--- src/rtl/mult_display_ctrl.sv ---
// mult_display_ctrl: sequences signed multiply, BCD conversion, load and bounded scroll of the digit register.
module mult_display_ctrl #(
    parameter int WIDTH      = 8,
    parameter int BCD_DIGITS = 5,
    parameter int WINDOW     = 4
) (
    input  logic                    clk,
    input  logic                    rst,
    input  logic                    start,
    input  logic [WIDTH-1:0]        a_in,
    input  logic [WIDTH-1:0]        b_in,
    input  logic                    btn_left,
    input  logic                    btn_right,
    input  logic                    mul_done,
    input  logic [2*WIDTH-1:0]      mul_product,
    input  logic [4*BCD_DIGITS-1:0] bcd_in,
    output logic [WIDTH-1:0]        mag_a,
    output logic [WIDTH-1:0]        mag_b,
    output logic                    mul_start,
    output logic [2*WIDTH-1:0]      bin_out,
    output logic                    sr_load,
    output logic                    sr_en,
    output logic                    sr_dir,
    output logic                    neg,
    output logic [2:0]              scroll_pos,
    output logic                    busy,
    output logic                    valid
);
    localparam logic [2:0] IDLE = 3'd0;
    localparam logic [2:0] MUL  = 3'd1;
    localparam logic [2:0] WAIT = 3'd2;
    localparam logic [2:0] CONV = 3'd3;
    localparam logic [2:0] LOAD = 3'd4;
    localparam logic [2:0] SHOW = 3'd5;
    localparam logic [2:0] MAX_POS = 3'(BCD_DIGITS - WINDOW);

    logic [2:0] state, nxt;
    logic       s, take, go_left, go_right;

    assign take     = start && (state == IDLE || state == SHOW);
    assign go_left  = state == SHOW && !start && btn_left && !btn_right && scroll_pos < MAX_POS;
    assign go_right = state == SHOW && !start && btn_right && !btn_left && scroll_pos != 3'd0;

    // mul_done is only looked at in WAIT, so a stuck-high flag still costs one WAIT cycle
    always_comb begin
        nxt = take ? MUL :
              state == MUL  ? WAIT :
              state == WAIT ? (mul_done ? CONV : WAIT) :
              state == CONV ? LOAD :
              state == LOAD ? SHOW :
              state == SHOW ? SHOW : IDLE;
    end

    // every output is registered off the next state so nothing reaches an output combinationally
    always_ff @(posedge clk or negedge rst) begin
        if (!rst) begin
            state      <= IDLE;
            mag_a      <= '0;
            mag_b      <= '0;
            s          <= 1'b0;
            bin_out    <= '0;
            neg        <= 1'b0;
            scroll_pos <= '0;
            mul_start  <= 1'b0;
            sr_load    <= 1'b0;
            sr_en      <= 1'b0;
            sr_dir     <= 1'b0;
            busy       <= 1'b0;
            valid      <= 1'b0;
        end else begin
            state     <= nxt;
            mul_start <= nxt == MUL;
            sr_load   <= nxt == LOAD;
            busy      <= nxt == MUL || nxt == WAIT || nxt == CONV || nxt == LOAD;
            valid     <= nxt == SHOW;
            sr_en     <= go_left || go_right;
            sr_dir    <= go_right;
            if (take) begin
                mag_a <= a_in[WIDTH-1] ? WIDTH'(-a_in) : a_in;
                mag_b <= b_in[WIDTH-1] ? WIDTH'(-b_in) : b_in;
                s     <= a_in[WIDTH-1] ^ b_in[WIDTH-1];
            end
            if (state == WAIT && mul_done) begin
                bin_out <= mul_product;
                neg     <= s && mul_product != '0;
            end
            if (state == LOAD)
                scroll_pos <= '0;
            else if (go_left)
                scroll_pos <= scroll_pos + 3'd1;
            else if (go_right)
                scroll_pos <= scroll_pos - 3'd1;
        end
    end
endmodule
--- config.mk ---
export PLATFORM = asap7
export DESIGN_NAME = mult_display_ctrl
export DESIGN_NICKNAME = d
export VERILOG_FILES = /design/src/rtl/mult_display_ctrl.sv
export SDC_FILE = /design/constraint.sdc
export NUM_CORES = 1
export LEC_CHECK = 0
export BUFFER_PORTS_ARGS = -buffer_cell BUFx2_ASAP7_75t_R
export CAP_MARGIN = 20
export CORE_AREA = 1.2 1.2 9.6 9.8
export CORNER = WC
export DETAILED_ROUTE_END_ITERATION = 16
export DIE_AREA = 0 0 10.8 11
export PLACE_DENSITY = 0.91
export SYNTH_ARGS = -nofsm -noshare
export SYNTH_HDL_FRONTEND = slang
export SYNTH_SLANG_ARGS = --single-unit
export TNS_END_PERCENT = 100
--- constraint.sdc ---
# times in ps, capacitances in fF
create_clock -name clk -period 461 [get_ports clk]
set_input_delay 92.2 -clock clk [delete_from_list [all_inputs] [get_ports clk]]
set_output_delay 92.2 -clock clk [all_outputs]
set_load 2 [all_outputs]
=== Word-level counts from Yosys, hierarchy flattened ===
Index checks and enable logic that the tools add are counted.

* Output and inout port bits: 42
* Input port bits: 58
* Flip-flop bits (word level): 46

* Reductions and logical operators: 22
* Muxes and demuxes: 12
* Add/sub/neg operators: 4
* Eq/ne operators: 10
* Bitwise operators: 1
* $lt $le $gt $ge: 1

{| class="wikitable"
|+ Operators by type and width
! kind !! count
|-
| $mux 3 || 9
|-
| $mux 8 || 2
|-
| $neg 8->8 || 2
|-
| $reduce_bool 16->1 || 1
|-
| $eq 3x2->1 const B || 4
|-
| $eq 3x3->1 const B || 4
|-
| $logic_and 1x1->1 || 10
|-
| $eq 3x1->1 const B || 2
|-
| $reduce_bool 3->1 || 2
|-
| $logic_or 1x1->1 || 5
|-
| $add 3x1->3 const B || 1
|-
| $logic_not 1->1 || 3
|-
| $logic_not 3->1 || 1
|-
| $lt 3x1->1 const B || 1
|-
| $sub 3x1->3 const B || 1
|-
| $mux 1 || 1
|-
| $xor 1x1->1 || 1
|}

=== Longest topological paths before layout ===
Gate-level depths: netlist (run 1).

* Depth in word-level cells: 11
* Gate-level depth with buffers: 6

=== Worst setup path after synthesis (run 1) ===
OpenSTA, ideal clock, no wires.

* Path type: reg-to-reg
* Start: register state[2]
* End: register mag_a[4]
* Data arrival time: 322.7 ps
* Period minus slack after synthesis: 356.8 ps
* Cell stages (with the launch flop): 7
* Buffers on the path: 1
* Required time: 426.9 ps
* Path slack: 104.2 ps
* Path through: DFFASRHQNx1 XNOR2x1 NAND3x2 INVx5 BUFx6f OAI21x1 OA21x2

* Longest elaborated chain between the ends: 3

{| class="wikitable"
|+ Ends and longest elaborated chain
! what !! RTL line !! source
|-
| start, declared || 37 || <nowiki>logic [2:0] state, nxt;</nowiki>
|-
| start signal, assigned || 71 || <nowiki>state <= nxt;</nowiki>
|-
| $eq 3x3->1 or $logic_not 3->1 (tied branches) || 40 || <nowiki>assign take = start && (state == IDLE || state == SHOW);</nowiki>
|-
| $logic_or 1x1->1 * || 40 ||
|-
| $logic_and 1x1->1 * || 40 ||
|-
| named net take || 38 || <nowiki>logic s, take, go_left, go_right;</nowiki>
|-
| end signal, assigned || 79 || <nowiki>mag_a <= a_in[WIDTH-1] ? WIDTH'(-a_in) : a_in;</nowiki>
|-
| end, declared || 17 || <nowiki>output logic [WIDTH-1:0] mag_a,</nowiki>
|}

Mark *: on every way through the listed nets, which the timed path passes. The rest lies on a longest branch.
A chain may end at the register's enable or synchronous reset.

=== Final worst setup path (run 1) ===
* Start: register state[2]
* End: register mag_b[6]

* Longest elaborated chain between the ends: 3

{| class="wikitable"
|+ Ends and longest elaborated chain
! what !! RTL line !! source
|-
| $eq 3x3->1 or $logic_not 3->1 (tied branches) || 40 ||
|-
| $logic_or 1x1->1 * || 40 ||
|-
| $logic_and 1x1->1 * || 40 ||
|-
| end signal, assigned || 80 || <nowiki>mag_b <= b_in[WIDTH-1] ? WIDTH'(-b_in) : b_in;</nowiki>
|-
| end, declared || 18 || <nowiki>output logic [WIDTH-1:0] mag_b,</nowiki>
|}

Mark *: on every way between the ends. The rest lies on a longest branch, timed or not.

==> flow_summary.ini, run 1 <==
[sta]
setup_ws_ps = 71.57
setup_viol = 0
skew_ps = 9.757
slew_headroom_pct = 50.15
finalSetupTns_ps = 0
period_minus_slack_ps = 389.4
drv_slew = 0
tightest_slew_ps = 159.5
fin_crit_sh_pct = 84.47
grt_setup_unrepaired = no
final_hold_viol_count = 0
fmax_mhz = 2568

[logic_synthesis]
postSynth.asyncResetShare_pct = 100.0
syn_area_um2 = 34.82
synth_comb_area_leader = simple AND/OR/NAND/NOR gates
yosysSeqAreaShare_pct = 50.08
ys_types = 28
yosysTopAreaCell = DFFASRHQNx1
ys_warn_count = 1
syn_avg_cell_area_um2 = 0.1415
synthSimpleGateAreaFrac_pct = 18.13
synth_most_common_cell = INVx1
yosys_most_used_dff = DFFASRHQNx1
synth_common_cells = INVx1 (52), DFFASRHQNx1 (46), OA21x2 (23)
synth_fa_ha_area_share_pct = 0
netlist_instances = 246
yosys.area.top_type_share_pct = 50.08
synth_area_leaders = DFFASRHQNx1 (50%), OA21x2 (6.7%), INVx1 (6.5%)
synthXorXnorAreaFrac_pct = 5.109
ys_ff_latch = 46
synth_compound_area_share_pct = 16.62

[cts]
cts_root_buf = BUFx2
tritoncts = done
cts_setup_buffers = 0
path_clk_slew_ps = 65
cts_sinks = 46
cts_buffer_depth = 2
cts.repair.resized = 0
hold_buffers = 0
clkLatencyLatePin_ps = 82
h-tree-depth = 2
cts_buffers = 5

[setup_path]
required_ps = 518
crit_path_end = mag_b[6]$_DFFE_PN0P_
rr_endpoint = mag_b[6]$_DFFE_PN0P_
reg2reg_from = state[2]$_DFF_PN0_
cp-end-kind = flip-flop
crit_path_start = state[2]$_DFF_PN0_
r2r_cells = 4
crit_path_start_kind = flip-flop
arrival_ps = 447
ff2ff_setup_slack_ps = 72
crit_type = reg -> reg
worst-path-max-fanout = 20

[drt]
dr.pass1.iters = 2
drt-wirelength-per-cell_um = 1.416
drt_iter0_drc = 68
drcViolationCount = 0
ant_nets = 0
drt-total-wl_um = 616
via_per_inst = 5.722
vias = 2489

[global_route]
grt_max_degree = 36
track_usage_pct = 6.527
grt_pass1_vias = 2361
grt_remaining_overflow = 0
grt_pass1_wl_mm = 1.023

[status]
outcome = completed

[power_and_ir_drop]
comb_power_share_pct = 48.6
internal-power_mw = 0.2620
p_switching_mw = 0.1540
ir_drop_v = 0.002054
clock_power_share_pct = 10.9
power_density_nw_per_um2 = 9371
power.leakage_nw = 400.4
p_sw_share_pct = 36.98
power_frac_seq_pct = 40.6

[worst_hold_path]
hold_class = in -> async

[cells_and_area]
fin_nets = 430
diodes = 0
layout-drive-gt1-share_pct = 37.53
syn_to_final_growth_pct = 27.60

[place]
dp_hpwl_um = 492.9
place_ws_ps = 84.62
io_buffers = 79
place.gp.congestion = 0.5569

[floorplan]
core_um2 = 69.60
die_height_um = 11
die-area_um2 = 118.8
io_pins = 100
die_x_um = 10.80
initial_core_util_pct = 50.02
rows = 31

[flow_run]
drv_cap = 0
[cell usage in the layout, fill, tap and decap left out, drive strengths merged, types with 2 or more instances in the layout]
cell / n
AND2: 7
OR2: 3
OR4: 6
AOI21: 5
INV: 56
AO21: 22
DFFASRHQN: 46
AND4: 3
TIEHI: 46
NAND2: 14
XNOR2: 6
NOR2: 18
OA211: 3
XOR2: 5
OR3: 4
AND5: 2
OAI21: 5
AND3: 7
BUF: 89
OR5: 2
OA21: 23
[power by group through the flow]
stage                     registers [mW]  clock network, mW  logic (mW)
final                              0.169             0.0452       0.202
after global routing               0.172             0.0483       0.215
after CTS                          0.169             0.0459       0.205
after detailed placement           0.172                  0       0.204
after global placement             0.171                  0       0.202
after floorplan                    0.170                  0       0.152
[kinds of logic (layout without fill, tap and decap cells)]
kind of cell	count (synthesis)	in the layout
simple gates	67	67
other cells	1	46
buf+inv	63	145
flops	46	46
compound gates	58	58
xor+xnor	11	11
[worst max-delay path: stages, from the launching register on]
cell         delay [ps]
DFFASRHQNx1         143
XNOR2x1              56
NAND3x2              41
BUFx3                67
OA21x2               51
[cell type report]
| cell class | count | area (um^2) |
|---|---|---|
| fill | 382 | 25.18 |
| sequential | 46 | 17.44 |
| multi-input combinational | 136 | 13.88 |
| timing repair buffer | 83 | 6.153 |
| inverter | 54 | 2.449 |
| tie | 46 | 2.012 |
| tap | 62 | 1.808 |
| clock buffer | 6 | 0.5395 |
| clock inverter | 2 | 0.1458 |
[how the worst min path moves through the flow]
stage	startpoint	endpoint	slack, ps	cells past startpoint
floorplan	rst	bin_out[0]$_DFFE_PN0P_	64	0
global route	rst	mag_a[4]$_DFFE_PN0P_	20	1
CTS	rst	mag_b[4]$_DFFE_PN0P_	20	1
finish	rst	mag_a[4]$_DFFE_PN0P_	20	1
global placement	scroll_pos[2]$_DFFE_PN0P_	scroll_pos[2]$_DFFE_PN0P_	102	2
detailed placement	mag_b[0]$_DFFE_PN0P_	mag_b[0]$_DFFE_PN0P_	102	2
[stage by stage]
step | utilization, % | cell area (um^2) | hold slack [ps] | cells | total power, mW
floorplan | - | 36.79 | 63.95 | 291 | 0.3214
global placement | 62.84 | 43.74 | 101.7 | 427 | 0.3725
detailed placement | 62.84 | 43.74 | 102.0 | 427 | 0.3759
CTS | 63.82 | 44.43 | 19.86 | 435 | 0.4199
global route | 63.82 | 44.43 | 20.21 | 435 | 0.4347
finish | 63.82 | 44.43 | 20.42 | 435 | 0.4163
[layer usage]
| layer | global-route usage [%] | wire (um) | up-vias |
|---|---|---|---|
| M3 | 12.52 | 287 | 157 |
| M7 | 0 | 0 | - |
| M5 | 2.220 | 29 | 0 |
| M1 | - | - | 980 |
| M6 | 0 | 0 | 0 |
| M4 | 3.379 | 83 | 37 |
| M2 | 14.07 | 215 | 1315 |
[registers in the layout (all words and copies together) (netlist names), 3 cells and up]
| signal | cells |
|---|---|
| bin_out | 16 |
| mag_a | 8 |
| mag_b | 8 |
| scroll_pos | 3 |
| state | 3 |
(Power assumes the default switching activity.)
==> run 2: changes to the inputs <==
clock period = 390 ps   (was 461 ps; I/O delays follow)
==> run 2 against run 1 <==
Fmax is 3.4% higher. Non-clock buffer count grew 2. Sequential share of layout area fell by 0.36 points. Setup slack worse by 58 ps. Largest cell class unchanged. Highest routed layer unchanged.
==> flow_summary.ini, run 2 (synthesized netlist as in run 1, its figures left out) <==
[sta]
setup_ws_ps = 13.24
final_hold_viol_count = 0
fmax_mhz = 2654
period_minus_slack_ps = 376.8
skew_ps = 9.596
finalSetupTns_ps = 0
grt_setup_unrepaired = no
tightest_slew_ps = 132.7
slew_headroom_pct = 58.54
fin_crit_sh_pct = 96.61
drv_slew = 0
setup_viol = 0

[setup_path]
arrival_ps = 429
reg2reg_from = state[1]$_DFF_PN0_
required_ps = 443
cp-end-kind = flip-flop
crit_path_start = state[1]$_DFF_PN0_
crit_path_start_kind = flip-flop
crit_type = reg -> reg
worst-path-max-fanout = 33

[global_route]
grt_pass1_wl_mm = 1.048
track_usage_pct = 6.781
grt_pass1_vias = 2440
grt_remaining_overflow = 0
grt_max_degree = 34

[status]
outcome = completed

[cells_and_area]
largest_register_ffs = 16
seqCellArea_um2 = 17.44
largest_registers = bin_out: 16 flops, mag_a: 8 flops, mag_b: 8 flops
final_util_pct = 64.41
multi_input_area_um2 = 13.88
fillers = 364
final_cells = 437
layout-drive-gt1-share_pct = 37.87
fin_nets = 432
syn_to_final_growth_pct = 28.77
diodes = 0
layout_common_cells = BUFx2 (87), INVx1 (52), DFFASRHQNx1 (46), TIEHIx1 (46), OA21x2 (23)
top_register = bin_out
layout_commonest_cell = BUFx2

[floorplan]
die-area_um2 = 118.8
io_pins = 100
die_height_um = 11
rows = 31
core_um2 = 69.60
initial_core_util_pct = 50.02
die_x_um = 10.80

[drt]
via_per_inst = 5.590
dr.pass1.iters = 2
drt_iter0_drc = 51
drt-total-wl_um = 644
drt-wirelength-per-cell_um = 1.474
wl_m4_um = 84
wl_m3_um = 308
ant_nets = 0
vias = 2443
highest_layer = M5
m2_length_um = 220
drcViolationCount = 0

[flow_run]
drv_cap = 0

[cts]
cts_setup_buffers = 0
tritoncts = done
path_clk_slew_ps = 61
hold_buffers = 0
cts.repair.resized = 0
clkLatencyLatePin_ps = 81
cts_sinks = 46
cts_buffers = 5
h-tree-depth = 2
cts_buffer_depth = 2
cts_root_buf = BUFx2

[power_and_ir_drop]
ir_drop_v = 0.002900
power.leakage_nw = 408.3
power_density_nw_per_um2 = 11270

[place]
place.gp.congestion = 0.5460
dpl.cell_count = 429
io_buffers = 79
dp_hpwl_um = 522.5
place_ws_ps = 26.17

[worst_hold_path]
hold_class = in -> async
==> run 2: per-stage QoR <==
stage | cell area [um^2] | hold WS (ps) | power (mW)
6_report | 44.83 | 1.106 | 0.5053
5_1_grt | 44.83 | 0.02702 | 0.5265
4_1_cts | 44.83 | 0.2272 | 0.5090
3_5_place_dp | 43.94 | 102.0 | 0.4472
3_3_place_gp | 43.94 | 101.8 | 0.4421
2_1_floorplan | 36.79 | 49.75 | 0.3798
==> run 2: worst paths after layout <==
path	end	slack, ps	cells past startpoint
min reg2reg	mag_a[5]$_DFFE_PN0P_	101	2
min in group clk	bin_out[6]$_DFFE_PN0P_	15	2
max in group asynchronous	state[2]$_DFF_PN0_	268	2
max reg2reg	bin_out[14]$_DFFE_PN0P_	13	4
max	bin_out[14]$_DFFE_PN0P_	13	4
min	mag_a[4]$_DFFE_PN0P_	1	1
==> run 2: worst max-delay path, cell delays in order (launching register included) <==
cell         delay (ps)
DFFASRHQNx1         146
INVx3                29
AND4x1               62
BUFx6f               59
AO21x1               44
==> run 2: area by class of cell <==
| cell class | instances | share of cell area (%) |
|---|---|---|
| clock buffer | 8 | 1.984 |
| tap | 62 | 4.033 |
| sequential | 46 | 38.89 |
| multi-input combinational | 136 | 30.96 |
| timing repair buffer | 85 | 14.18 |
| inverter | 54 | 5.463 |
| tie | 46 | 4.488 |
==> run 2: report_power, final <==
part / total [mW] / leakage [nW] / switching, mW / internal, mW
clock network: 0.0633 / 14.6 / 0.0328 / 0.0305
registers: 0.198 / 108 / 0.0286 / 0.169
logic: 0.244 / 286 / 0.121 / 0.123
total: 0.505 / 408 / 0.182 / 0.323
==> run 2: metal layers <==
metal  up-vias  GRT usage, %
M4          37         3.448
M6           0             0
M2        1281         13.53
M5           0         2.393
M3         142         13.85
M1         983             -
M7           -             0
==> run 3: changes to the inputs <==
--- a/config.mk
+++ b/config.mk
@@ -17,2 +17,2 @@
 export SYNTH_SLANG_ARGS = --single-unit
-export TNS_END_PERCENT = 100
+export TNS_END_PERCENT = 50
==> constraint.sdc (replaced) <==
# times in ps, capacitances in fF
create_clock -name clk -period 390 [get_ports clk]
set_input_delay 0 -clock clk [delete_from_list [all_inputs] [get_ports clk]]
set_output_delay 0 -clock clk [all_outputs]
set_load 2 [all_outputs]
==> run 3 against run 2 <==
Die area is the same. Highest routed layer unchanged. Critical endpoint is now bin_out[15]$_DFFE_PN0P_. Sequential share of layout area shrank 5.2 points. Non-clock buffer count grew 96.
==> flow_summary.ini, run 3 (synthesized netlist as in run 1, its figures left out) <==
[cells_and_area]
largest_register_ffs = 16
final_cells = 533
layout_commonest_cell = BUFx2
layout-drive-gt1-share_pct = 50.53
diodes = 0
top_register = bin_out
syn_to_final_growth_pct = 48.62
final_util_pct = 74.34
fin_nets = 528
largest_registers = bin_out: 16 flops, mag_a: 8 flops, mag_b: 8 flops
postLayoutCellArea_um2 = 51.74
layout_common_cells = BUFx2 (183), INVx1 (52), DFFASRHQNx1 (46), TIEHIx1 (46), OA21x2 (23)

[place]
dpl-instance-area_um2 = 43.92
place_ws_ps = 29.09
dp_hpwl_um = 539
place.gp.congestion = 0.5535
io_buffers = 79
dpl.cell_count = 429

[floorplan]
initial_core_util_pct = 50.02
die-area_um2 = 118.8
rows = 31
io_pins = 100
core_um2 = 69.60
die_height_um = 11
die_x_um = 10.80

[drt]
vias = 3079
drt-total-wl_um = 830
dr.pass1.iters = 2
drt_iter0_drc = 70
ant_nets = 0
drcViolationCount = 0
via_per_inst = 5.777
drt-wirelength-per-cell_um = 1.557

[global_route]
track_usage_pct = 8.659
grt_remaining_overflow = 0
grt_pass1_vias = 3020
grt_pass1_wl_mm = 1.326
grt_max_degree = 34

[sta]
tightest_slew_ps = 172.4
whs_ps = 9.355
setup_ws_ps = 9.029
fmax_mhz = 2625
finalSetupTns_ps = 0
final_hold_viol_count = 0
slew_headroom_pct = 46.11
grt_setup_unrepaired = no
drv_slew = 0
period_minus_slack_ps = 381.0
skew_ps = 9.331
setup_viol = 0
fin_crit_sh_pct = 97.68

[setup_path]
arrival_ps = 467
crit_path_start = state[2]$_DFF_PN0_
worst-path-max-fanout = 33
crit_path_start_kind = flip-flop
crit_type = reg -> reg
rr_endpoint = bin_out[15]$_DFFE_PN0P_
crit_path_end = bin_out[15]$_DFFE_PN0P_
r2r_cells = 6
reg2reg_from = state[2]$_DFF_PN0_
ff2ff_setup_slack_ps = 9
cp-end-kind = flip-flop
required_ps = 476

[status]
outcome = completed

[cts]
h-tree-depth = 2
clkLatencyLatePin_ps = 82
cts.repair.resized = 0
path_clk_slew_ps = 58
cts_buffers = 5
cts_buffer_depth = 2
cts_root_buf = BUFx2
cts_sinks = 46
tritoncts = done

[power_and_ir_drop]
fin_total_pwr_mw = 0.5273
power.leakage_nw = 501.4
ir_drop_v = 0.002814
power_density_nw_per_um2 = 10190

[flow_run]
drv_cap = 0

[worst_hold_path]
hold_class = in -> reg
==> run 3: cell count changes in the layout (fill, tap and decap cells not counted), sizes merged <==
cell / previous run / this run
BUF: 93 / 189
==> run 3: what timing repair did <==
action	4_1_cts	5_1_grt
hold endpoints to repair	66	4
endpoints found under the setup margin	0	3
setup buffers	0	1
hold buffers	91	4
==> run 3: layout make-up <==
type	count	area, um^2
inverters	54	2.449
repair buffers	181	13.34
well taps	62	1.808
fillers	340	17.86
flip-flops and latches	46	17.44
tie cells	46	2.012
multi-input cells	136	13.88
clock buffers	8	0.8165
==> run 3: worst min path at each step <==
stage              startpoint                      to  slack, ps  cells past startpoint
2_1_floorplan             rst  bin_out[0]$_DFFE_PN0P_        -28                      0
3_3_place_gp   mul_product[6]  bin_out[6]$_DFFE_PN0P_         38                      2
3_5_place_dp   mul_product[6]  bin_out[6]$_DFFE_PN0P_         39                      2
4_1_cts               a_in[0]    mag_a[0]$_DFFE_PN0P_        0.1                      4
5_1_grt                 start          busy$_DFF_PN0_          2                      4
6_report                start          busy$_DFF_PN0_          9                      4
==> run 3: layer usage <==
layer  up-vias  track usage (%)  share of wire, %  wire length [um]
M7           -                0                 0                 0
M6           0                0                 0                 0
M5           0            2.532               3.6                30
M4          39            3.448                12               103
M3         245            19.46                53               439
M2        1619            16.41                31               256
M1        1176                -                 -                 -
==> run 3: worst max-delay path, cell delays in order, from the launching register on <==
cell	delay, ps
DFFASRHQNx1	107
BUFx2	50
AND4x1	63
BUFx6f	59
NOR2x1	30
AO21x1	37
BUFx2	30
==> run 3: power breakdown <==
group          switching, mW  total, mW  internal [mW]
sequential            0.0277      0.197          0.169
clock                 0.0326     0.0601         0.0274
combinational          0.132      0.270          0.138
total                  0.192      0.527          0.334
